$ cat src/rtl/cube0414_pkg.sv
// Shared constants and types for the CUBE0414 host-side SPI link.
package cube0414_pkg;

  localparam logic [7:0] CUBE0414_ADDR_WR = 8'hcc;
  localparam logic [7:0] CUBE0414_DATA_WR = 8'hda;

  localparam int LAYER_NUM   = 8;
  localparam int ADDR_NUM    = 64;
  localparam int COLOR_NUM   = 3;
  localparam int FRAME_BYTES = LAYER_NUM * ADDR_NUM * COLOR_NUM;
  localparam int ADDR_BYTES  = ADDR_NUM;

  typedef enum logic {OP_DATA = 1'b0, OP_ADDR = 1'b1} cube_op_t;

  typedef enum logic [2:0] {
    ST_IDLE,
    ST_SETUP,
    ST_SHIFT,
    ST_HOLD,
    ST_GAP
  } tx_state_t;

  function automatic logic [7:0] op_cmd(cube_op_t op);
    return (op == OP_ADDR) ? CUBE0414_ADDR_WR : CUBE0414_DATA_WR;
  endfunction

  function automatic logic [10:0] op_last_idx(cube_op_t op);
    return (op == OP_ADDR) ? 11'(ADDR_BYTES - 1) : 11'(FRAME_BYTES - 1);
  endfunction

endpackage

$ cat src/rtl/spi_byte_tx.sv
// SPI mode-0 byte shifter: SCLK divider, MSB-first shift register, bit counter.
// Chains bytes back-to-back while more_i is high at each byte boundary.
module spi_byte_tx #(
  parameter int CLK_DIV = 2
) (
  input  logic       clk_in,
  input  logic       rst_n_in,
  input  logic       load_i,
  input  logic [7:0] load_data_i,
  input  logic [7:0] next_data_i,
  input  logic       more_i,
  input  logic       clr_i,
  output logic       sclk_o,
  output logic       mosi_o,
  output logic       byte_req_o,
  output logic       last_bit_o
);

  localparam int DW = $clog2(CLK_DIV) + 1;

  logic [DW-1:0] div_q;
  logic          sclk_q;
  logic [7:0]    shreg_q;
  logic [2:0]    bit_q;
  logic          active_q;
  logic          fall;

  assign fall       = active_q && (div_q == '0) && sclk_q;
  assign byte_req_o = fall && (bit_q == 3'd0);
  assign last_bit_o = fall && (bit_q == 3'd1);
  assign sclk_o     = sclk_q;
  assign mosi_o     = shreg_q[7];

  always_ff @(posedge clk_in or negedge rst_n_in) begin
    if (!rst_n_in) begin
      div_q    <= '0;
      sclk_q   <= 1'b0;
      shreg_q  <= '0;
      bit_q    <= '0;
      active_q <= 1'b0;
    end else if (load_i) begin
      div_q    <= DW'(CLK_DIV - 1);
      sclk_q   <= 1'b0;
      shreg_q  <= load_data_i;
      bit_q    <= 3'd7;
      active_q <= 1'b1;
    end else if (clr_i) begin
      shreg_q <= '0;
    end else if (active_q) begin
      if (div_q == '0) begin
        div_q <= DW'(CLK_DIV - 1);
        if (!sclk_q) begin
          sclk_q <= 1'b1;
        end else begin
          sclk_q <= 1'b0;
          // Byte boundary: chain the next byte or stop with the last bit held on MOSI.
          if (bit_q == 3'd0) begin
            if (more_i) begin
              shreg_q <= next_data_i;
              bit_q   <= 3'd7;
            end else begin
              active_q <= 1'b0;
            end
          end else begin
            shreg_q <= {shreg_q[6:0], 1'b0};
            bit_q   <= bit_q - 3'd1;
          end
        end
      end else begin
        div_q <= div_q - DW'(1);
      end
    end
  end

endmodule

$ cat src/rtl/cube_frame_tx.sv
// CUBE0414 transaction sender: command byte (DC=0) then payload bytes (DC=1)
// prefetched from an external 1-cycle-latency byte RAM.
//
// state | meaning
// IDLE  | waiting for start_in; cs_n high
// SETUP | cs_n low, first bit on MOSI, waiting half a SCLK period
// SHIFT | bytes streaming back-to-back
// HOLD  | half SCLK period after the last fall, cs_n still low
// GAP   | cs_n high for a full SCLK period; done_out on the last cycle
module cube_frame_tx
  import cube0414_pkg::*;
#(
  parameter int CLK_DIV = 2
) (
  input  logic        clk_in,
  input  logic        rst_n_in,
  input  logic        start_in,
  input  logic        op_in,
  output logic        busy_out,
  output logic        done_out,
  output logic        rd_en_out,
  output logic        rd_sel_out,
  output logic [10:0] rd_addr_out,
  input  logic [7:0]  rd_data_in,
  output logic        spi_sclk_out,
  output logic        spi_mosi_out,
  output logic        spi_cs_n_out,
  output logic        spi_dc_out
);

  localparam int TW = $clog2(2 * CLK_DIV) + 1;

  tx_state_t   state_q;
  cube_op_t    op_q;
  logic        busy_q, done_q, cs_n_q, dc_q, rd_en_q, cap_q;
  logic [10:0] rd_addr_q, cur_idx_q;
  logic [7:0]  next_byte_q;
  logic [TW-1:0] tmr_q;

  logic        load_d, clr_d, more_d, byte_req, last_bit;
  logic [7:0]  next_data_d;
  logic [10:0] last_idx_d;

  assign load_d      = (state_q == ST_IDLE) && start_in;
  assign clr_d       = (state_q == ST_HOLD) && (tmr_q == '0);
  assign last_idx_d  = op_last_idx(op_q);
  assign more_d      = !dc_q || (cur_idx_q != last_idx_d);
  // With CLK_DIV=1 the read returns on the very cycle the byte is consumed.
  assign next_data_d = cap_q ? rd_data_in : next_byte_q;

  spi_byte_tx #(.CLK_DIV(CLK_DIV)) u_spi_byte_tx (
    .clk_in      (clk_in),
    .rst_n_in    (rst_n_in),
    .load_i      (load_d),
    .load_data_i (op_cmd(cube_op_t'(op_in))),
    .next_data_i (next_data_d),
    .more_i      (more_d),
    .clr_i       (clr_d),
    .sclk_o      (spi_sclk_out),
    .mosi_o      (spi_mosi_out),
    .byte_req_o  (byte_req),
    .last_bit_o  (last_bit)
  );

  always_ff @(posedge clk_in or negedge rst_n_in) begin
    if (!rst_n_in) begin
      state_q     <= ST_IDLE;
      op_q        <= OP_DATA;
      busy_q      <= 1'b0;
      done_q      <= 1'b0;
      cs_n_q      <= 1'b1;
      dc_q        <= 1'b0;
      rd_en_q     <= 1'b0;
      cap_q       <= 1'b0;
      rd_addr_q   <= '0;
      cur_idx_q   <= '0;
      next_byte_q <= '0;
      tmr_q       <= '0;
    end else begin
      rd_en_q <= 1'b0;
      done_q  <= 1'b0;
      cap_q   <= rd_en_q;
      if (cap_q) next_byte_q <= rd_data_in;
      case (state_q)
        ST_IDLE: begin
          if (start_in) begin
            op_q      <= cube_op_t'(op_in);
            busy_q    <= 1'b1;
            cs_n_q    <= 1'b0;
            dc_q      <= 1'b0;
            rd_en_q   <= 1'b1;
            rd_addr_q <= '0;
            cur_idx_q <= '0;
            tmr_q     <= TW'(CLK_DIV - 1);
            state_q   <= ST_SETUP;
          end
        end
        ST_SETUP: begin
          if (tmr_q == '0) state_q <= ST_SHIFT;
          else             tmr_q   <= tmr_q - TW'(1);
        end
        ST_SHIFT: begin
          if (last_bit && dc_q && (cur_idx_q != last_idx_d)) begin
            rd_en_q   <= 1'b1;
            rd_addr_q <= cur_idx_q + 11'd1;
          end
          if (byte_req) begin
            if (!dc_q) begin
              dc_q      <= 1'b1;
              cur_idx_q <= '0;
            end else if (cur_idx_q != last_idx_d) begin
              cur_idx_q <= cur_idx_q + 11'd1;
            end else begin
              tmr_q   <= TW'(CLK_DIV - 1);
              state_q <= ST_HOLD;
            end
          end
        end
        ST_HOLD: begin
          if (tmr_q == '0) begin
            cs_n_q  <= 1'b1;
            dc_q    <= 1'b0;
            tmr_q   <= TW'(2 * CLK_DIV - 1);
            state_q <= ST_GAP;
          end else begin
            tmr_q <= tmr_q - TW'(1);
          end
        end
        ST_GAP: begin
          if (tmr_q == TW'(1)) done_q <= 1'b1;
          if (tmr_q == '0) begin
            busy_q  <= 1'b0;
            state_q <= ST_IDLE;
          end else begin
            tmr_q <= tmr_q - TW'(1);
          end
        end
        default: state_q <= ST_IDLE;
      endcase
    end
  end

  assign busy_out     = busy_q;
  assign done_out     = done_q;
  assign rd_en_out    = rd_en_q;
  assign rd_sel_out   = op_q;
  assign rd_addr_out  = rd_addr_q;
  assign spi_cs_n_out = cs_n_q;
  assign spi_dc_out   = dc_q;

endmodule

$ cat config.mk
export PLATFORM = ihp-sg13g2
export DESIGN_NAME = cube_frame_tx
export DESIGN_NICKNAME = d
export VERILOG_FILES = /design/src/rtl/cube0414_pkg.sv /design/src/rtl/spi_byte_tx.sv /design/src/rtl/cube_frame_tx.sv
export SDC_FILE = /design/constraint.sdc
export NUM_CORES = 1
export LEC_CHECK = 0
export BUFFER_PORTS_ARGS = -buffer_cell sg13g2_buf_2
export CORE_MARGIN = 18
export CORE_UTILIZATION = 40
export CTS_CLUSTER_DIAMETER = 60
export DETAILED_ROUTE_END_ITERATION = 8
export GPL_ROUTABILITY_DRIVEN = 0
export PLACE_DENSITY = 0.58
export SKIP_CTS_REPAIR_TIMING = 1
export SLEW_MARGIN = 20
export SYNTH_ARGS = -nofsm -noshare
export SYNTH_HDL_FRONTEND = slang
export SYNTH_SLANG_ARGS = --single-unit
$ cat constraint.sdc
create_clock -name clk_in -period 1.6 [get_ports clk_in]
set_clock_uncertainty 0.15 [all_clocks]
set_input_delay 0.16 -clock clk_in [delete_from_list [all_inputs] [get_ports clk_in]]
set_output_delay 0.16 -clock clk_in [all_outputs]
set_load 0.03 [all_outputs]
==> metrics.txt, run 1 <==
outcome finished, violations left; violated checks max-fanout violations; clock latency on the worst-skew pair 0.33 ns; Internal 3.78 mW; fraction of power consumed by the clock network 23.6%; area added between synthesis and finish 20.2%; final critical-path setup slack 0.0896 ns; number of buffers on the longest clock path 2; maximum number of pins on one net before global-route repair 17; Rel. slew slack 88.2%; Critical Path AT 1.58 ns; quantity of I/O buffers inserted on ports 30; clock transition at the register clock pins on the worst setup and hold paths after CTS 0.03 ns; RSZ-0062 raised after global routing no; flip-flop cell with the highest count after synthesis sg13g2_dfrbpq_1; final standard cell area without fillers 6510 sq um; final hold violation count 0; antenna-violating nets left 0; Period Utilization, post-route 94.4%; Worst Path Max Fanout 8; share of power burned in combinational logic 24.5%; CTS tree done; via count of the routed design 2,414; sinks on the clock net 58; maximum operating frequency 0.662 GHz; data required time of the critical path 1.67 ns; Clock Root Buffer sg13g2_buf_4; DRT iter0 DRCs 125; CP Class reg -> reg; layout cell share with drive strength beyond 1 15.0%; Yosys top cell area share 52.4%; tapcells inserted 0; switch share 25.0%; global-route wire length before repair 15.7 mm; part of the Yosys area used for sequential elements 52.4%; power density over the cells 774 nW/um^2; total clock buffers created by CTS 17; fraction of power consumed by sequential logic 51.9%; number of max-fanout violations in the final report 1; gr ovfl total 0; startpoint kind of the worst setup timing path register; mean area per synthesized cell 18.0 sq um; total iterations of the first detailed-routing run 4; most common library cell in the layout ignoring fill and taps sg13g2_dfrbpq_1; number of vias per cell 6.05; Final setup viols 0; NumNets Final 407; synthesized instance count 301; effective utilization at floorplan 41.1%; core outline area 13,200 sq um; minimum clock period after layout 1.51 ns; wire length reported by the detailed router 9.71 mm; row cnt 30; slew at the pin closest to its max-slew limit 0.296 ns; routed wire length per instance 24.3 um; worst IR drop on VDD 6.39 mV; Area contributors post-synth sg13g2_dfrbpq_1 (52%), sg13g2_mux2_1 (7.4%), sg13g2_a21o_1 (7.3%); distinct cell type count of the synthesized netlist 33; antenna violations before repair 0; Switch Pwr 1.26 mW; critical path capture point type register; DPL Wire Length 7.23 mm; accumulated negative setup slack 0 ns; die height 152 um; cell area after placement 5900 sq um; cell leakage power 454 nW; minimum setup slack after placement 0.0782 ns; remaining design rule violation count 0; count of H-tree levels built during CTS 4; number of slew-limit violations in the final report 0; max-cap violation count 0; number of synthesized register bits 58; post-synth net total 313; die span in x 152 um; GRT Total Usage 6.05%; layout filler cell count 758; most frequent cells in the layout sg13g2_dfrbpq_1 (58), sg13g2_buf_1 (41), sg13g2_buf_2 (37); number of synthesis warnings 1; class of the worst hold path reg -> reg; vias in the first global route 2,547; mapped cell area 5420 sq um; largest area contributor in the synthesized netlist sg13g2_dfrbpq_1; number of ports placed on the die boundary 31; ANT cells 0; die footprint 23,200 sq um
==> power groups by stage <==
stage          Clock, mW  Combinational, mW  Sequential [mW]
2_1_floorplan          0              0.862             2.65
3_3_place_gp           0               1.20             2.63
3_5_place_dp           0               1.21             2.63
4_1_cts             1.22               1.23             2.62
5_1_grt             1.29               1.37             2.65
6_report            1.19               1.24             2.61
==> cell usage after synthesis (5+ instances only) <==
master           count
sg13g2_or2_1         7
sg13g2_and2_1        6
sg13g2_mux2_1       22
sg13g2_a21o_1       31
sg13g2_buf_1         9
sg13g2_nor3_1       19
sg13g2_dfrbpq_1     58
sg13g2_xor2_1        5
sg13g2_o21ai_1      26
sg13g2_nand3_1      14
sg13g2_inv_1        11
sg13g2_xnor2_1       6
sg13g2_and3_1        6
sg13g2_nand2_1      22
sg13g2_nor2_1       17
sg13g2_a21oi_1      11
==> cell families (layout without fill, tap and decap cells) <==
logic type | Yosys count | after routing | synth area share [%]
xor gates and xnor gates | 11 | 11 | 2.95
buffers and inverters | 25 | 123 | 3.78
and+or+nand+nor | 113 | 113 | 19.1
DFF | 58 | 58 | 52.4
AOI/OAI and AO/OA | 72 | 72 | 14.4
muxes | 22 | 22 | 7.37
==> layout make-up <==
cell class,count,area (sq um),area share (%)
Timing Repair Buffer,89,813,12.5
Clock buffer,17,392,6.02
Clock inverter,6,32.7,0.502
Inverter,11,59.9,0.919
Multi-Input combinational cell,218,2370,36.4
Sequential cell,58,2840,43.6
==> through the flow <==
stage	hold WS, ns	cells	power, mW	utilization (%)
after floorplan	0.105	301	3.51	-
after global placement	0.0512	364	3.83	44.8
after detailed placement	0.0554	364	3.84	44.8
after CTS	-0.132	387	5.07	48.0
after global routing	0.0716	399	5.31	49.4
final	0.0615	399	5.04	49.4
==> registers in the layout, indices dropped and copies added (netlist names) <==
register	flops
rd_sel_out	1
u_spi_byte_tx.shreg_q	8
u_spi_byte_tx.active_q	1
u_spi_byte_tx.div_q	2
cap_q	1
state_q	3
busy_out	1
rd_addr_out	11
u_spi_byte_tx.bit_q	3
rd_en_out	1
spi_cs_n_out	1
tmr_q	3
done_out	1
next_byte_q	8
cur_idx_q	11
u_spi_byte_tx.sclk_o	1
spi_dc_out	1
==> worst paths after layout <==
check	from	to	slack, ns	cells past startpoint
worst max-delay path	cur_idx_q[2]$_DFFE_PN0P_	rd_addr_out[3]$_DFFE_PN0P_	0.09	7
worst min-delay path	rd_en_out$_DFF_PN0_	cap_q$_DFF_PN0_	0.06	0
worst max register to register	cur_idx_q[2]$_DFFE_PN0P_	rd_addr_out[3]$_DFFE_PN0P_	0.09	7
worst min register to register	rd_en_out$_DFF_PN0_	cap_q$_DFF_PN0_	0.06	0
max in group asynchronous	rst_n_in	rd_addr_out[6]$_DFFE_PN0P_	0.59	4
min in group asynchronous	rst_n_in	done_out$_DFF_PN0_	0.25	2
==> routing by layer <==
layer	global-route usage, %	vias to the layer above	wire length, um
Metal4	0	0	118
Metal3	9.43	33	4280
Metal1	-	1304	-
Metal5	0	-	0
Metal2	15.5	1077	5310
==> critical path: stages (launching register included) <==
cell             delay [ns]
sg13g2_dfrbpq_1        0.23
sg13g2_nand3_1         0.14
sg13g2_or2_2           0.19
sg13g2_or3_2           0.19
sg13g2_a21oi_2         0.12
sg13g2_buf_1           0.18
sg13g2_nor3_1          0.08
sg13g2_a21o_1          0.11
Note: power is estimated with default switching activity, not from simulation.
==> run 2, diff against run 1 <==
--- a/config.mk
+++ b/config.mk
@@ -11,7 +11,7 @@
 export CTS_CLUSTER_DIAMETER = 60
 export DETAILED_ROUTE_END_ITERATION = 8
 export GPL_ROUTABILITY_DRIVEN = 0
-export PLACE_DENSITY = 0.58
+export PLACE_DENSITY = 0.6
 export SKIP_CTS_REPAIR_TIMING = 1
 export SLEW_MARGIN = 20
 export SYNTH_ARGS = -nofsm -noshare
==> run 2 against run 1 <==
The run still ends with max-fanout violations unresolved. Power barely moved. First-iteration DRC count fell by 22%. Core utilization rose by 0.069 points. Worst setup slack improved by 0.0065 ns. Register-to-register slack barely moved. Routed wire length fell by 3.7%. Clock-buffer cell count did not move. Die area did not move. Maximum frequency rose by 0.43%. Critical path type is now in -> reg. Final cell count did not move. Largest power group unchanged.
==> metrics.txt, run 2 (same netlist as run 1, synthesis figures left out) <==
final hold violation count 0; minimum clock period after layout 1.50 ns; routed wire length per instance 23.4 um; ANT cells 0; via count of the routed design 2,391; max-cap violation count 0; die span in x 152 um; power after layout 5.05 mW; sinks on the clock net 58; most frequent cells in the layout sg13g2_dfrbpq_1 (58), sg13g2_buf_1 (42), sg13g2_buf_2 (34); accumulated negative setup slack 0 ns; number of slew-limit violations in the final report 0; cell leakage power 450 nW; RSZ-0062 raised after global routing yes; wire length reported by the detailed router 9.35 mm; number of vias per cell 5.99; count of H-tree levels built during CTS 4; clock latency on the worst-skew pair 0.33 ns; total clock buffers created by CTS 17; maximum number of pins on one net before global-route repair 17; total iterations of the first detailed-routing run 4; NumNets Final 407; CP Class in -> reg; CP max-delay cell sg13g2_dlygate4sd3_1; critical path capture point type register; most common library cell in the layout ignoring fill and taps sg13g2_dfrbpq_1; antenna violations before repair 0; number of buffers on the longest clock path 2; outcome finished, violations left; final critical-path setup slack 0.0961 ns; GRT Total Usage 5.82%; DPL Wire Length 7.16 mm; Critical Path AT 1.56 ns; die footprint 23,200 sq um; Worst Path Max Fanout 5; clock transition at the register clock pins on the worst setup and hold paths after CTS 0.03 ns; maximum operating frequency 0.665 GHz; DRT iter0 DRCs 97; die height 152 um; Clock Root Buffer sg13g2_buf_4; CTS tree done; power density over the cells 774 nW/um^2; layout cell share with drive strength beyond 1 14.8%; gr ovfl total 0; antenna-violating nets left 0; minimum setup slack after placement 0.107 ns; vias in the first global route 2,520; worst path bufs/invs 4; effective utilization at floorplan 41.1%; data required time of the critical path 1.66 ns; row cnt 30; cell family contributing the most delay on the critical path buffers and inverters; number of ports placed on the die boundary 31; tapcells inserted 0; Crit path largest cell delay 0.35 ns; Rel. slew slack 86.2%; core outline area 13,200 sq um; number of max-fanout violations in the final report 1; area added between synthesis and finish 20.3%; quantity of I/O buffers inserted on ports 30; slew at the pin closest to its max-slew limit 0.347 ns; class of the worst hold path reg -> reg; worst path cell trace dlygate4sd3_1 -> buf_2 -> nand2_1 -> nor3_1 -> buf_1 -> buf_1 -> a21oi_1 -> o21ai_1 -> o21ai_1; Final setup viols 0; Period Utilization, post-route 94.0%; worst IR drop on VDD 9.29 mV; startpoint kind of the worst setup timing path input port; violated checks max-fanout violations; remaining design rule violation count 0; global-route wire length before repair 15.5 mm
==> run 2: cell count changes in the layout (fill, tap and decap cells not counted) <==
| cell | change |
|---|---|
| sg13g2_buf_1 | +1 |
| sg13g2_buf_2 | -3 |
| sg13g2_buf_4 | +2 |
==> run 2: final cells by class <==
class,instances,area (sq um)
sequential,58,2840
timing repair buffer,89,822
multi-input combinational,218,2370
inverter,11,59.9
clock buffer,17,392
clock inverter,6,32.7
fill,775,6650
==> run 2: final timing paths <==
kind | start | endpoint | slack (ns) | cells after the start
min reg2reg | rd_en_out$_DFF_PN0_ | cap_q$_DFF_PN0_ | 0.06 | 0
max | start_in | u_spi_byte_tx.sclk_o$_DFFE_PN0P_ | 0.1 | 9
min | rd_en_out$_DFF_PN0_ | cap_q$_DFF_PN0_ | 0.06 | 0
max reg2reg | cur_idx_q[4]$_DFFE_PN0P_ | rd_addr_out[6]$_DFFE_PN0P_ | 0.1 | 7
max in group asynchronous | rst_n_in | cur_idx_q[8]$_DFFE_PN0P_ | 0.43 | 6
min in group asynchronous | rst_n_in | spi_cs_n_out$_DFFE_PN1P_ | 0.28 | 2
==> run 2: through the flow <==
stage | area [sq um] | std cells | hold WS (ns) | utilization, %
floorplan | 5420 | 301 | 0.105 | -
global placement | 5900 | 363 | 0.0504 | 44.8
detailed placement | 5910 | 364 | 0.0484 | 44.9
CTS | 6330 | 387 | -0.118 | 48.1
global route | 6520 | 399 | 0.0643 | 49.5
finish | 6520 | 399 | 0.0558 | 49.5
==> run 2: layer usage <==
metal | vias up | GRT usage (%) | wire [um]
Metal2 | 1072 | 14.3 | 4980
Metal1 | 1300 | - | -
Metal5 | - | 0 | 0
Metal4 | 0 | 0 | 91
Metal3 | 19 | 9.56 | 4290
==> run 2: power by group <==
group	internal [mW]	switching [mW]	total, mW
registers	2.46	0.140	2.60
clock network	0.762	0.426	1.19
logic	0.572	0.688	1.26
total	3.79	1.25	5.05
==> run 3, diff against run 2 <==
--- a/config.mk
+++ b/config.mk
@@ -6,14 +6,17 @@
 export NUM_CORES = 1
 export LEC_CHECK = 0
 export BUFFER_PORTS_ARGS = -buffer_cell sg13g2_buf_2
+export CELL_PAD_IN_SITES_DETAIL_PLACEMENT = 0
+export CELL_PAD_IN_SITES_GLOBAL_PLACEMENT = 1
 export CORE_MARGIN = 18
 export CORE_UTILIZATION = 40
 export CTS_CLUSTER_DIAMETER = 60
 export DETAILED_ROUTE_END_ITERATION = 8
 export GPL_ROUTABILITY_DRIVEN = 0
-export PLACE_DENSITY = 0.6
+export PLACE_DENSITY = 0.71
 export SKIP_CTS_REPAIR_TIMING = 1
 export SLEW_MARGIN = 20
 export SYNTH_ARGS = -nofsm -noshare
 export SYNTH_HDL_FRONTEND = slang
+export SYNTH_HIERARCHICAL = 1
 export SYNTH_SLANG_ARGS = --single-unit
==> run 3 against run 2 <==
The run ends with negative hold slack, max-fanout violations unresolved. Worst setup slack lost 0.0014 ns. Synthesized cell count is 12% higher. Non-clock buffer count up 2. Critical path type is now reg -> reg. Routed wire length up 14%. Via count is 11% higher. Core utilization down 0.58 points.
==> metrics.txt, run 3 <==
outcome finished, violations left; violated checks negative hold slack, max-fanout violations; gr ovfl total 0; CP Class reg -> reg; Critical Path AT 1.56 ns; count of H-tree levels built during CTS 4; layout filler cell count 840; share of power burned in combinational logic 1.6%; Sequential cell area 2840 sq um; ANT cells 0; Worst Path Max Fanout 5; die span in x 156 um; total clock buffers created by CTS 17; area occupied by multi-input gates 2550 sq um; Area contributors post-synth sg13g2_dfrbpq_1 (50%), sg13g2_mux2_1 (9.5%), sg13g2_nand2_1 (3.7%); critical path capture point type register; fraction of power consumed by the clock network 37.7%; Rel. slew slack 89.3%; final standard cell area without fillers 6820 sq um; number of buffers on the longest clock path 2; antenna-violating nets left 0; final hold violation count 1; slew at the pin closest to its max-slew limit 0.268 ns; largest area contributor in the synthesized netlist sg13g2_dfrbpq_1; synthesized instance count 337; layout cell share with drive strength beyond 1 15.6%; GRT Total Usage 6.25%; number of slew-limit violations in the final report 0; flip-flop cell with the highest count after synthesis sg13g2_dfrbpq_1; number of vias per cell 6.11; most common library cell in the layout ignoring fill and taps sg13g2_dfrbpq_1; non-filler instance count after layout 436; wire length reported by the detailed router 10.7 mm; startpoint kind of the worst setup timing path register; die footprint 24,200 sq um; area added between synthesis and finish 19.2%; number of stages on the worst hold path 3; switch share 14.4%; distinct cell type count of the synthesized netlist 37; minimum setup slack after placement 0.0336 ns; number of max-fanout violations in the final report 1; class of the worst hold path in -> reg; global-route wire length before repair 17.0 mm; remaining design rule violation count 0; max-cap violation count 0; clock transition at the register clock pins on the worst setup and hold paths after CTS 0.03 ns; vias in the first global route 2,704; power density over the cells 463 nW/um^2; minimum clock period after layout 1.51 ns; row cnt 31; maximum number of pins on one net before global-route repair 17; Hold Startpoint start_in; data required time of the critical path 1.66 ns; most frequent cells in the layout sg13g2_dfrbpq_1 (58), sg13g2_buf_1 (45), sg13g2_buf_2 (35); total instance count after detailed placement 399; power after layout 3.16 mW; minimum hold slack -0.0192 ns; antenna violations before repair 0; cell family contributing the most delay on the critical path simple AND/OR/NAND/NOR gates; tapcells inserted 0; mean area per synthesized cell 17.0 sq um; DPL Wire Length 8.01 mm; total iterations of the first detailed-routing run 4; mapped cell area 5730 sq um; worst path bufs/invs 2; Clock Root Buffer sg13g2_buf_4; sinks on the clock net 58; Crit path largest cell delay 0.22 ns; Detail Route Metal3 WL 4.66 mm; commonest cells in the netlist sg13g2_dfrbpq_1 (58), sg13g2_mux2_1 (30), sg13g2_nand2_1 (29); Period Utilization, post-route 94.1%; DRT iter0 DRCs 178; part of the Yosys area used for sequential elements 49.6%; clock latency on the worst-skew pair 0.33 ns; RSZ-0062 raised after global routing yes; core outline area 13,900 sq um; WL Metal2 5.77 mm; worst reg2reg path depth 9; effective utilization at floorplan 41.1%; number of synthesized register bits 58; maximum operating frequency 0.664 GHz; Internal 2.71 mW; worst reg2reg path startpoint rd_sel_out$_DFFE_PN0P_; via count of the routed design 2,665; cell leakage power 478 nW; worst path cell trace nand2b_1 -> nor4_2 -> o21ai_1 -> or4_1 -> nand4_1 -> buf_2 -> buf_1 -> o21ai_1 -> a22oi_1; accumulated negative setup slack 0 ns; fraction of power consumed by sequential logic 60.7%; cell area after placement 6180 sq um; most used standard cell by instance count after synthesis sg13g2_dfrbpq_1; Switch Pwr 454 uW; routed wire length per instance 24.5 um; final critical-path setup slack 0.0948 ns; CTS tree done; Worst path most repeated cell sg13g2_o21ai_1; die height 156 um; worst IR drop on VDD 14.9 mV; number of ports placed on the die boundary 31; NumNets Final 444; number of synthesis warnings 4; Stages on worst setup path 9; Final setup viols 0; sum of Metal4 wire segment lengths after detailed routing 246 um; CP max-delay cell sg13g2_dfrbpq_1; Yosys top cell area share 49.6%; quantity of I/O buffers inserted on ports 30; worst setup path start rd_sel_out$_DFFE_PN0P_
==> run 3: cell types whose count changed after synthesis, moves of 5 or more <==
cell / delta
sg13g2_a21o_1: -21
sg13g2_a22oi_1: +8
sg13g2_and2_1: +8
sg13g2_and3_1: -5
sg13g2_buf_4: +6
sg13g2_inv_1: +16
sg13g2_mux2_1: +8
sg13g2_nand2_1: +7
sg13g2_nand2b_1: +10
sg13g2_nand4_1: +6
sg13g2_nor3_1: -10
sg13g2_nor4_1: +7
sg13g2_o21ai_1: -7
==> run 3: path summary, 6_finish.rpt <==
kind / to / slack (ns)
setup / recovery: u_spi_byte_tx/shreg_q[5]$_DFFE_PN0P_ / 0.09
hold / removal: spi_dc_out$_DFFE_PN0P_ / -0.02
setup reg to reg: u_spi_byte_tx/shreg_q[5]$_DFFE_PN0P_ / 0.09
hold reg to reg: cap_q$_DFF_PN0_ / 0.07
max in group asynchronous: u_spi_byte_tx/shreg_q[7]$_DFFE_PN0P_ / 0.58
min in group asynchronous: cur_idx_q[0]$_DFFE_PN0P_ / 0.27
==> run 3: metal layers <==
metal   vias to the layer above  global-route usage, %  share of wire (%)
Metal1                     1395                      -                  -
Metal2                     1221                   16.4                 54
Metal3                       49                   9.37                 44
Metal4                        0                 0.0948                2.3
Metal5                        -                      0                  0
==> run 3: logic make-up after synthesis <==
group,Yosys count,share of synthesized area [%]
buf+inv,45,6.37
simple gates,135,21.5
xor+xnor,10,2.54
mux,30,9.51
compound gates,57,10.3
other cells,2,0.254
flops,58,49.6
==> run 3: worst min-delay path, cell delays in order <==
cell,delay (ns)
sg13g2_buf_2,0.06
sg13g2_nor2b_1,0.12
sg13g2_a221oi_1,0.09
==> run 3: final cells by class <==
cell class / instances / area share (%)
Multi-Input combinational cell: 232 / 37.4
Inverter: 27 / 2.15
Tie cell: 5 / 0.532
Timing Repair Buffer: 91 / 12.0
Clock buffer: 17 / 5.74
Sequential cell: 58 / 41.6
Clock inverter: 6 / 0.479
==> run 3: stage by stage <==
step,hold WS (ns),utilization (%)
finish,-0.0192,48.9
global route,0.00250,48.9
CTS,-0.142,47.3
detailed placement,0.0606,44.3
global placement,0.0515,44.3
floorplan,0.107,-
==> run 3: power by group through the flow <==
stage | registers, mW | logic, mW | clock network [mW]
final | 1.92 | 0.0498 | 1.19
after global routing | 1.92 | 0.0550 | 1.27
after floorplan | 1.94 | 0.00178 | 0
after detailed placement | 1.94 | 0.0356 | 0
after CTS | 1.92 | 0.0357 | 1.21
after global placement | 1.94 | 0.0350 | 0
